==> src/rtl/decoder_pkg.sv <==
// Shared types and the 2-to-4 decode helper for the decoder block.
package decoder_pkg;

  typedef logic [1:0] code_t;
  typedef logic [3:0] onehot_t;

  localparam onehot_t ONEHOT_NONE = 4'b0000;

  // Bundle of every decoder output, used to move results between stages.
  typedef struct packed {
    logic    out;
    onehot_t onehot;
    logic    sum;
    logic    carry;
    logic    valid;
  } dec_res_t;

  localparam dec_res_t DEC_RES_IDLE = '{out: 1'b0, onehot: ONEHOT_NONE,
                                        sum: 1'b0, carry: 1'b0, valid: 1'b0};

  // Bit index of the single set bit equals the code value.
  function automatic onehot_t dec2(code_t c);
    onehot_t base;
    base = 4'b0001;
    return onehot_t'(base << c);
  endfunction

endpackage

==> src/rtl/decoder_comb.sv <==
// Pure combinational decode of en/{in1,in2}. With en low every output is zero
// so downstream enables never see a stale or partial decode.
module decoder_comb
  import decoder_pkg::*;
(
  input  logic     en,
  input  logic     in1,
  input  logic     in2,
  output dec_res_t res
);

  code_t code;
  assign code = {in1, in2};

  // Decode the code when enabled, otherwise drive the idle (all-zero) result.
  always_comb begin
    res = DEC_RES_IDLE;
    if (en) begin
      res.onehot = dec2(code);
      res.out    = in1 & in2;
      res.carry  = in1 & in2;
      res.sum    = in1 ^ in2;
      res.valid  = 1'b1;
    end
  end

endmodule

==> src/rtl/decoder.sv <==
// 2-input decoder/match unit: one-hot decode, all-ones match flag and
// half-adder sum/carry. OUT_REG=1 registers all outputs (1-cycle latency);
// OUT_REG=0 is a purely combinational path and ignores clk/rst.
//
// valid: there is no back-pressure. valid=1 means the other outputs hold the
// decode of an enabled sample; valid=0 means every other output is zero.
module decoder
  import decoder_pkg::*;
#(
  parameter bit OUT_REG = 1'b1
) (
  input  logic       clk,
  input  logic       rst,
  input  logic       en,
  input  logic       in1,
  input  logic       in2,
  output logic       out,
  output logic [3:0] onehot,
  output logic       sum,
  output logic       carry,
  output logic       valid
);

  dec_res_t comb_res;
  dec_res_t res;

  decoder_comb u_comb (
    .en  (en),
    .in1 (in1),
    .in2 (in2),
    .res (comb_res)
  );

  generate
    if (OUT_REG) begin : g_reg
      // Output register; reset wins over en, and en=0 clears rather than holds.
      always_ff @(posedge clk) begin
        if (rst) begin
          res <= DEC_RES_IDLE;
        end else begin
          res <= comb_res;
        end
      end
    end else begin : g_comb
      logic unused_clk_rst;
      assign unused_clk_rst = clk ^ rst;
      assign res = comb_res;
    end
  endgenerate

  assign out    = res.out;
  assign onehot = res.onehot;
  assign sum    = res.sum;
  assign carry  = res.carry;
  assign valid  = res.valid;

`ifdef ASSERT_ON
  a_onehot0 : assert property (@(posedge clk) $onehot0(onehot));
  a_out_msb : assert property (@(posedge clk) out == onehot[3]);
  a_carry   : assert property (@(posedge clk) carry == out);
`endif

endmodule

==> config.mk <==
export PLATFORM = asap7
export DESIGN_NAME = decoder
export DESIGN_NICKNAME = d
export VERILOG_FILES = /design/src/rtl/decoder_pkg.sv /design/src/rtl/decoder_comb.sv /design/src/rtl/decoder.sv
export SDC_FILE = /design/constraint.sdc
export NUM_CORES = 1
export LEC_CHECK = 0
export BUFFER_PORTS_ARGS = -buffer_cell BUFx2_ASAP7_75t_R
export CELL_PAD_IN_SITES_DETAIL_PLACEMENT = 2
export CELL_PAD_IN_SITES_GLOBAL_PLACEMENT = 2
export CORE_MARGIN = 1.2
export CORE_UTILIZATION = 27
export CORNER = WC
export CTS_BUF_LIST = BUFx8_ASAP7_75t_R BUFx16f_ASAP7_75t_R
export CTS_CLUSTER_DIAMETER = 15
export CTS_CLUSTER_SIZE = 10
export DETAILED_ROUTE_END_ITERATION = 12
export PLACE_DENSITY = 0.73
export SLEW_MARGIN = 40
export SYNTH_ARGS = -nofsm -noshare
export SYNTH_HDL_FRONTEND = slang
export SYNTH_HIERARCHICAL = 1
export SYNTH_MINIMUM_KEEP_SIZE = 0
export SYNTH_SLANG_ARGS = --single-unit
==> constraint.sdc <==
# times in ps, capacitances in fF
create_clock -name clk -period 160 [get_ports clk]
set_input_delay 8 -clock clk [delete_from_list [all_inputs] [get_ports clk]]
set_output_delay 8 -clock clk [all_outputs]
set_load 5 [all_outputs]
==> impl_metrics.sql, run 1 <==
INSERT INTO impl_metrics (metric_group, metric, value, unit) VALUES
('outcome', 'run_status', 'finished with violations', ''),
('outcome', 'violations', 'negative setup slack', ''),
('setup_path', 'critPathBufInv', '2', ''),
('placed_design', 'numPortBuffers', '12', ''),
('finish', 'antenna_cells', '0', ''),
('finish', 'nNetsFinal', '58', ''),
('hold_path', 'hold_path.class', 'input port to flip-flop', ''),
('synthesis', 'syn_area_per_cell', '0.1247', 'um^2'),
('pwr', 'highest_ir_drop_seen_on_vdd', '4204', 'uV'),
('sta', 'worstMarginPinSlew', '34.50', 'ps'),
('synthesis', 'synth.lib_cells_used.distinct', '9', ''),
('setup_path', 'critical_path_class', 'flip-flop to output pin', ''),
('sta', 'rsz_0062_raised_after_global_routing', 'true', ''),
('finish', 'n_fill_cell', '110', ''),
('setup_path', 'worst_path_max_delay_cell', 'DFFHQNx1_ASAP7_75t_R', ''),
('synthesis', 'synth_top_cell_by_area', 'DFFHQNx1_ASAP7_75t_R', ''),
('cts', 'tritoncts.num_buffers', '3', ''),
('route', 'drt_first_iter_violations', '0', ''),
('sta', 'final.setup.worst_slack', '-35.14', 'ps'),
('global_route', 'grt_pass1_wl', '128', 'um'),
('hold_path', 'worstHoldStart', 'in2', ''),
('floorplan', 'placeableCoreArea', '15.10', 'um^2'),
('cts', 'cts_max_level', '1', ''),
('global_route', 'grt_util_all_layers', '2.644', '%'),
('placed_design', 'globalplace.congestion', '0.4460', ''),
('pwr', 'power', '128.5', 'uW'),
('synthesis', 'synth_top_cell_area_share', '51.95', '%'),
('synthesis', 'seq_area_frac_synth', '51.95', '%'),
('setup_path', 'critical_path.startpoint', 'onehot[3]$_SDFF_PP0_', ''),
('sta', 'relSlewSlack', '89.22', '%'),
('synthesis', 'synth.top_cells.by_area', 'DFFHQNx1_ASAP7_75t_R, AND2x2_ASAP7_75t_R, INVx1_ASAP7_75t_R', ''),
('synthesis', 'yosys_warnings', '33', ''),
('route', 'm3_length', '29', 'um'),
('route', 'drtAntennaViolNets', '0', ''),
('sta', 'setup-tns-final', '-253.5', 'ps'),
('setup_path', 'critical_path.top_delay_family', 'flip-flops', ''),
('cts', 'tritoncts', 'built', ''),
('pwr', 'power_density', '18830', 'nW/um^2'),
('setup_path', 'crit_required', '152', 'ps'),
('global_route', 'first_global_vias', '336', ''),
('floorplan', 'die-height', '6.478', 'um'),
('finish', 'seq_area', '2.333', 'um^2'),
('setup_path', 'crit_path_max_incr_delay', '74', 'ps'),
('sta', 'timing.final.hold_violations', '0', ''),
('finish', 'layout-drive-gt1-share', '60.78', '%'),
('route', 'via_density_per_instance', '3.519', ''),
('sta', 'layout_worst_path_cycle_share', '122.0', '%'),
('global_route', 'grt_start_max_net_pins', '9', ''),
('cts', 'cts.reportedPaths.clkPinSlew', '14', 'ps'),
('route', 'detail_route.wirelength', '69', 'um'),
('floorplan', 'std_cell_rows', '14', ''),
('sta', 'setup_viol_count_final', '8', ''),
('finish', 'multi_input_area', '1.414', 'um^2'),
('cts', 'cts_buffer_depth', '2', ''),
('setup_path', 'critPathLaunchType', 'flip-flop', ''),
('finish', 'stdcell_area', '6.823', 'um^2'),
('setup_path', 'timing.critical_path.cells', 'INVx1 > BUFx3', ''),
('placed_design', 'hpwlAfterDp', '61.30', 'um'),
('route', 'wl_m2', '26', 'um'),
('cts', 'cts.sink_count', '8', ''),
('setup_path', 'cp.depth', '2', ''),
('route', 'wire_per_inst', '0.8734', 'um'),
('placed_design', 'dpl-instance-area', '5.963', 'um^2'),
('setup_path', 'critPathArrivalTime', '187', 'ps'),
('setup_path', 'critical_path_peak_fanout', '1', ''),
('synthesis', 'synth_fp_nets', '41', ''),
('sta', 'final.min_clock_period', '195.1', 'ps'),
('global_route', 'global_route.overflow_total', '0', ''),
('floorplan', 'num_io_pins', '13', ''),
('floorplan', 'die_area', '41.96', 'um^2'),
('cts', 'clk_root_buffer_cell', 'BUFx8_ASAP7_75t_R', '');
[final timing paths]
path / to
worst max-delay path: onehot[3]
worst min-delay path: onehot[1]$_SDFF_PP0_
[state kept, by name, summed over array words and instances, names as in the netlist]
| signal | cells |
|---|---|
| valid | 1 |
| out | 1 |
| carry | 1 |
| sum | 1 |
| onehot | 4 |
[metrics by stage]
step	hold WS (ps)	utilization, %	cells
6_report	15.98	45.17	79
2_1_floorplan	25.61	-	36
3_3_place_gp	56.30	39.48	73
5_1_grt	18.61	45.17	79
4_1_cts	15.95	45.17	79
3_5_place_dp	57.80	39.48	73
[report_power, final]
group	internal (uW)	leakage, uW	switching [uW]
clock network	49.5	0.00990	15.2
registers	48.7	0.0212	0.424
logic	7.26	0.0635	7.37
[Yosys cell counts]
master and n:
AND2x2_ASAP7_75t_R 8, XOR2x1_ASAP7_75t_R 1, AND3x1_ASAP7_75t_R 1, INVx4_ASAP7_75t_R 1, BUFx2_ASAP7_75t_R 3, DFFHQNx1_ASAP7_75t_R 8
AND3x2_ASAP7_75t_R 3, AND2x4_ASAP7_75t_R 1, INVx1_ASAP7_75t_R 10
[kinds of logic (layout without fill, tap and decap cells)]
kind of cell | count (synthesis) | count (layout) | synth area share (%)
xor+xnor | 1 | 1 | 3.896
flops | 8 | 8 | 51.95
simple gates | 13 | 13 | 27.60
buf+inv | 14 | 29 | 16.56
[timing repair]
item / CTS / global route
gates resized for setup: 8 / 0
hold buffers: 3 / 0
setup endpoints to repair: 8 / 8
setup buffers: 0 / 0
hold endpoints to repair: 8 / 0
[layer usage]
| layer | GRT usage (%) | part of all wire [%] | vias up |
|---|---|---|---|
| M7 | 0 | 0 | - |
| M6 | 0 | 0 | 0 |
| M5 | 3.282 | 8.7 | 0 |
| M4 | 0.8991 | 10 | 5 |
| M3 | 4.598 | 42 | 16 |
| M2 | 4.513 | 38 | 131 |
| M1 | - | - | 126 |
[tightest hold or removal path: stages]
cell and delay [ps]:
BUFx2_ASAP7_75t_R 30, AND3x2_ASAP7_75t_R 27, AND2x2_ASAP7_75t_R 27
[layout by cell type (no fill, tap or decap), drive strengths merged]
master and n:
DFFHQN 8, BUF 18, INV 11, XOR2 1
AND2 9, AND3 4
[area by class of cell]
cell class,instances,area share (%)
Sequential cell,8,34.19
Clock buffer,3,7.692
Tap cell,28,11.97
Timing Repair Buffer,15,17.74
Inverter,11,7.692
Multi-Input combinational cell,14,20.73
(Power assumes the default switching activity.)
==> run 2, diff against run 1 <==
- CORE_AREA: not set -> 1.2 1.2 5.3 5.5
- CORE_MARGIN: 1.2 -> not set
- CORE_UTILIZATION: 27 -> not set
- DIE_AREA: not set -> 0 0 6.5 6.7
- clock period: 160 -> 240 ps (I/O delays scaled with it)
==> impl_metrics.sql, run 2 (synthesis gave the netlist of run 1 again) <==
INSERT INTO impl_metrics (metric_group, metric, value, unit) VALUES
('finish', 'final_common_cell', 'BUFx2_ASAP7_75t_R', ''),
('setup_path', 'worst_path_max_delay_cell', 'DFFHQNx1_ASAP7_75t_R', ''),
('sta', 'final.min_clock_period', '202.0', 'ps'),
('finish', 'n_fill_cell', '109', ''),
('cts', 'tritoncts', 'built', ''),
('setup_path', 'timing.critical_path.cells', 'INVx1 > BUFx2', ''),
('setup_path', 'critPathLaunchType', 'flip-flop', ''),
('floorplan', 'std_cell_rows', '15', ''),
('setup_path', 'critPathArrivalTime', '190', 'ps'),
('route', 'route.detailed.drc', '0', ''),
('placed_design', 'post-place-cells', '75', ''),
('route', 'via_density_per_instance', '3.139', ''),
('floorplan', 'placeableCoreArea', '16.40', 'um^2'),
('global_route', 'global_route.overflow_total', '0', ''),
('route', 'drt_first_iter_violations', '1', ''),
('sta', 'drv_slew', '0', ''),
('global_route', 'grt_start_max_net_pins', '9', ''),
('cts', 'cts.repair_timing.setup_buffer_count', '0', ''),
('finish', 'nNetsFinal', '56', ''),
('pwr', 'highest_ir_drop_seen_on_vdd', '2530', 'uV'),
('cts', 'postCtsResizedCells', '0', ''),
('route', 'wire_per_inst', '0.7848', 'um'),
('route', 'wl_m2', '29', 'um'),
('outcome', 'run_status', 'finished with violations', ''),
('sta', 'maxClockFrequency', '4950', 'MHz'),
('finish', 'area_growth', '47.39', '%'),
('placed_design', 'hpwlAfterDp', '58.70', 'um'),
('cts', 'cts.sink_count', '8', ''),
('route', 'route.m4.wl', '4', 'um'),
('placed_design', 'numPortBuffers', '12', ''),
('cts', 'clk_root_buffer_cell', 'BUFx8_ASAP7_75t_R', ''),
('finish', 'most-common-layout-cells', 'BUFx2_ASAP7_75t_R, INVx1_ASAP7_75t_R, AND2x2_ASAP7_75t_R, DFFHQNx1_ASAP7_75t_R', ''),
('pwr', 'power_density', '12800', 'nW/um^2'),
('setup_path', 'crit_required', '228', 'ps'),
('finish', 'antenna_cells', '0', ''),
('sta', 'hold-worst-slack', '-0.2654', 'ps'),
('setup_path', 'critical_path.top_delay_family', 'flip-flops', ''),
('cts', 'cts_max_level', '1', ''),
('floorplan', 'initial_utilization', '27.38', '%'),
('cts', 'tritoncts.num_buffers', '3', ''),
('sta', 'setup-tns-final', '0', 'ps'),
('pwr', 'cellLeakagePower', '0.08491', 'uW'),
('floorplan', 'die_area', '43.55', 'um^2'),
('global_route', 'grt_util_all_layers', '2.136', '%'),
('sta', 'timing.final.hold_violations', '1', ''),
('finish', 'layout-drive-gt1-share', '59.18', '%'),
('run', 'max_cap_violations', '0', ''),
('route', 'drt_pre_antenna_iters', '2', ''),
('route', 'm3_length', '23', 'um'),
('global_route', 'first_global_vias', '306', ''),
('sta', 'layout_worst_path_cycle_share', '84.18', '%'),
('floorplan', 'die-height', '6.700', 'um'),
('global_route', 'grt_pass1_wl', '111', 'um'),
('floorplan', 'die-width', '6.500', 'um'),
('setup_path', 'critPathBufInv', '2', ''),
('floorplan', 'num_io_pins', '13', ''),
('sta', 'relSlewSlack', '86.19', '%'),
('route', 'drtAntennaViolNets', '0', ''),
('finish', 'max_reg_flops', '4', ''),
('finish', 'post_layout_nonfiller_instances', '79', ''),
('route', 'detail_route.wirelength', '62', 'um'),
('setup_path', 'critical_path_peak_fanout', '1', ''),
('outcome', 'violations', 'negative hold slack', ''),
('setup_path', 'critical_path.endpoint_type', 'output pin', ''),
('route', 'num_vias', '248', ''),
('cts', 'cts_buffer_depth', '2', ''),
('setup_path', 'critical_path_class', 'flip-flop to output pin', ''),
('setup_path', 'crit_path_max_incr_delay', '73', 'ps'),
('sta', 'setup_viol_count_final', '0', ''),
('sta', 'rsz_0062_raised_after_global_routing', 'false', ''),
('cts', 'cts.reportedPaths.clkPinSlew', '14', 'ps'),
('placed_design', 'globalplace.congestion', '0.4468', ''),
('sta', 'worstMarginPinSlew', '44.18', 'ps'),
('hold_path', 'hold_path.class', 'input port to flip-flop', '');
[run 2: cell count changes in the layout (fill, tap and decap cells not counted), sizes merged]
cell | previous run | this run
BUF | 18 | 16
[run 2: worst paths after layout]
check | startpoint | to | slack, ps | depth (start not counted)
setup / recovery | onehot[2]$_SDFF_PP0_ | onehot[2] | 38 | 2
hold / removal | rst | onehot[2]$_SDFF_PP0_ | -0.3 | 3
[run 2: power by group]
part / leakage [uW] / internal, uW / switching, uW
Sequential: 0.0212 / 32.5 / 0.272
Combinational: 0.0538 / 4.14 / 4.70
Clock: 0.00990 / 33.0 / 10.1
[run 2: cell type report]
class / instances / area, um^2 / share of cell area [%]
multi-input cells: 14 / 1.414 / 21.37
clock buffers: 3 / 0.5249 / 7.930
flip-flops and latches: 8 / 2.333 / 35.24
well taps: 30 / 0.8748 / 13.22
inverters: 11 / 0.5249 / 7.930
repair buffers: 13 / 0.9477 / 14.32
[run 2: layer usage]
metal	share of wire [%]	global-route usage [%]	up-vias
M7	0	0	-
M6	0	0	0
M5	8.1	2.469	0
M4	6.5	0.7759	4
M3	37	3.506	15
M2	47	4.024	107
M1	-	-	122
[run 2: repair_timing]
item | CTS | global route
endpoints found under the setup margin | 0 | 0
hold buffers | 1 | 0
endpoints found under the hold margin | 1 | 0
[run 2: per-stage QoR]
step                hold WS, ps  total power [uW]  setup slack (ps)  util (%)  cell area (um^2)
floorplan                 29.61             39.72             104.3         -             4.491
global placement          61.53             42.28             77.34     36.71             6.022
detailed placement        61.10             42.37             76.44     36.71             6.022
CTS                      0.2659             85.36             35.22     40.36             6.619
global route              2.746             87.06             28.64     40.36             6.619
finish                  -0.2654             84.70             37.97     40.36             6.619
==> run 3, diff against run 2 <==
- CORE_AREA: 1.2 1.2 5.3 5.5 -> not set
- CORE_MARGIN: not set -> 1.2
- CORE_UTILIZATION: not set -> 27
- DIE_AREA: 0 0 6.5 6.7 -> not set
- clock period: 240 -> 188 ps (I/O delays scaled with it)
==> impl_metrics.sql, run 3 (synthesis gave the netlist of run 1 again) <==
INSERT INTO impl_metrics (metric_group, metric, value, unit) VALUES
('outcome', 'run_status', 'finished with violations', ''),
('outcome', 'violations', 'negative setup slack', ''),
('cts', 'cts.repair_timing.setup_buffer_count', '0', ''),
('cts', 'cts_max_level', '1', ''),
('floorplan', 'die_area', '41.96', 'um^2'),
('setup_path', 'critPathArrivalTime', '183', 'ps'),
('global_route', 'first_global_vias', '310', ''),
('placed_design', 'post-place-cells', '73', ''),
('finish', 'post-route-util', '45.17', '%'),
('sta', 'final.min_clock_period', '192.6', 'ps'),
('placed_design', 'numPortBuffers', '12', ''),
('setup_path', 'critical_path_peak_fanout', '1', ''),
('global_route', 'grt_pass1_wl', '115', 'um'),
('finish', 'stdcell_area', '6.823', 'um^2'),
('finish', 'layout-drive-gt1-share', '60.78', '%'),
('route', 'drt_first_iter_violations', '3', ''),
('setup_path', 'critPathLaunchType', 'flip-flop', ''),
('sta', 'layout_worst_path_cycle_share', '102.4', '%'),
('route', 'num_vias', '267', ''),
('floorplan', 'initial_utilization', '29.73', '%'),
('pwr', 'power_density', '16030', 'nW/um^2'),
('global_route', 'global_route.overflow_total', '0', ''),
('setup_path', 'critical_path_class', 'flip-flop to output pin', ''),
('sta', 'rsz_0062_raised_after_global_routing', 'true', ''),
('pwr', 'highest_ir_drop_seen_on_vdd', '3688', 'uV'),
('finish', 'final_common_cell', 'INVx1_ASAP7_75t_R', ''),
('placed_design', 'globalplace.congestion', '0.4458', ''),
('finish', 'antenna_cells', '0', ''),
('cts', 'tritoncts.num_buffers', '3', ''),
('route', 'drtAntennaViolNets', '0', ''),
('cts', 'cts.sink_count', '8', ''),
('sta', 'setup_viol_count_final', '8', ''),
('route', 'route.detailed.drc', '0', ''),
('setup_path', 'timing.critical_path.cells', 'INVx1 > BUFx3', ''),
('sta', 'worstMarginPinSlew', '34.28', 'ps'),
('run', 'max_cap_violations', '0', ''),
('global_route', 'grt_util_all_layers', '2.366', '%'),
('route', 'drt_pre_antenna_iters', '2', ''),
('cts', 'clk_root_buffer_cell', 'BUFx8_ASAP7_75t_R', ''),
('global_route', 'grt_start_max_net_pins', '9', ''),
('setup_path', 'crit_required', '179', 'ps'),
('floorplan', 'die-width', '6.478', 'um'),
('sta', 'final.setup.worst_slack', '-4.595', 'ps'),
('setup_path', 'critical_path.endpoint_type', 'output pin', ''),
('finish', 'area_growth', '51.94', '%'),
('floorplan', 'num_io_pins', '13', ''),
('cts', 'tritoncts', 'built', ''),
('cts', 'cts_buffer_depth', '2', ''),
('hold_path', 'hold_path.class', 'input port to flip-flop', ''),
('route', 'detail_route.wirelength', '65', 'um'),
('placed_design', 'pre_cts_ws', '26.50', 'ps'),
('floorplan', 'die-height', '6.478', 'um'),
('setup_path', 'crit_path_max_incr_delay', '72', 'ps'),
('finish', 'max_reg_flops', '4', ''),
('route', 'wire_per_inst', '0.8228', 'um'),
('finish', 'n_fill_cell', '109', ''),
('sta', 'maxClockFrequency', '5192', 'MHz'),
('placed_design', 'hpwlAfterDp', '60.60', 'um'),
('sta', 'relSlewSlack', '89.29', '%'),
('setup_path', 'worst_path_max_delay_cell', 'DFFHQNx1_ASAP7_75t_R', ''),
('finish', 'nNetsFinal', '58', ''),
('placed_design', 'dpl-instance-area', '5.963', 'um^2'),
('pwr', 'cellLeakagePower', '0.09463', 'uW'),
('finish', 'post_layout_nonfiller_instances', '79', ''),
('floorplan', 'placeableCoreArea', '15.10', 'um^2'),
('sta', 'drv_slew', '0', ''),
('cts', 'cts.reportedPaths.clkPinSlew', '14', 'ps'),
('sta', 'setup-tns-final', '-29.48', 'ps'),
('finish', 'most-common-layout-cells', 'INVx1_ASAP7_75t_R, AND2x2_ASAP7_75t_R, DFFHQNx1_ASAP7_75t_R, BUFx3_ASAP7_75t_R, BUFx2_ASAP7_75t_R', ''),
('sta', 'timing.final.hold_violations', '0', ''),
('floorplan', 'std_cell_rows', '14', ''),
('route', 'via_density_per_instance', '3.380', '');
[run 3: path summary, 6_finish.rpt]
path | startpoint | endpoint | slack, ps | cells after the start
max | onehot[0]$_SDFF_PP0_ | onehot[0] | -5 | 2
min | in2 | onehot[1]$_SDFF_PP0_ | 15 | 3
[run 3: power by group]
part           leakage [uW]  internal [uW]  switching, uW
Sequential           0.0212           41.4          0.335
Combinational        0.0635           6.18           6.20
Clock               0.00990           42.1           13.0
[run 3: metrics by stage]
step                      total power, uW  hold slack, ps
after floorplan                     50.69           27.01
after global placement              53.85           57.58
after detailed placement            54.09           58.99
after CTS                           110.1           15.68
after global routing                112.3           16.97
final                               109.3           15.23
[run 3: repair_timing]
| item | CTS | global route |
|---|---|---|
| pin swaps | 0 | 0 |
| hold endpoints to repair | 8 | 0 |
| hold buffers | 3 | 0 |
| endpoints found under the setup margin | 8 | 8 |
| resized for setup | 8 | 0 |
[run 3: area by class of cell]
| type | instances | area (um^2) | share of cell area, % |
|---|---|---|---|
| clock buffer | 3 | 0.5249 | 7.692 |
| inverter | 11 | 0.5249 | 7.692 |
| multi-input combinational | 14 | 1.414 | 20.73 |
| sequential | 8 | 2.333 | 34.19 |
| tap | 28 | 0.8165 | 11.97 |
| timing repair buffer | 15 | 1.210 | 17.74 |
[run 3: layer usage]
layer	GRT usage, %	up-vias	wire length [um]
M1	-	127	-
M2	3.809	119	27
M3	4.138	16	26
M4	0.6993	5	4
M5	3.282	0	7
M6	0	0	0
M7	0	-	0
[run 3: worst max-delay path: cells and delay by family (launching register included)]
kind,cells,cell delay (ps)
buffers and inverters,2,53
flip-flops,1,72
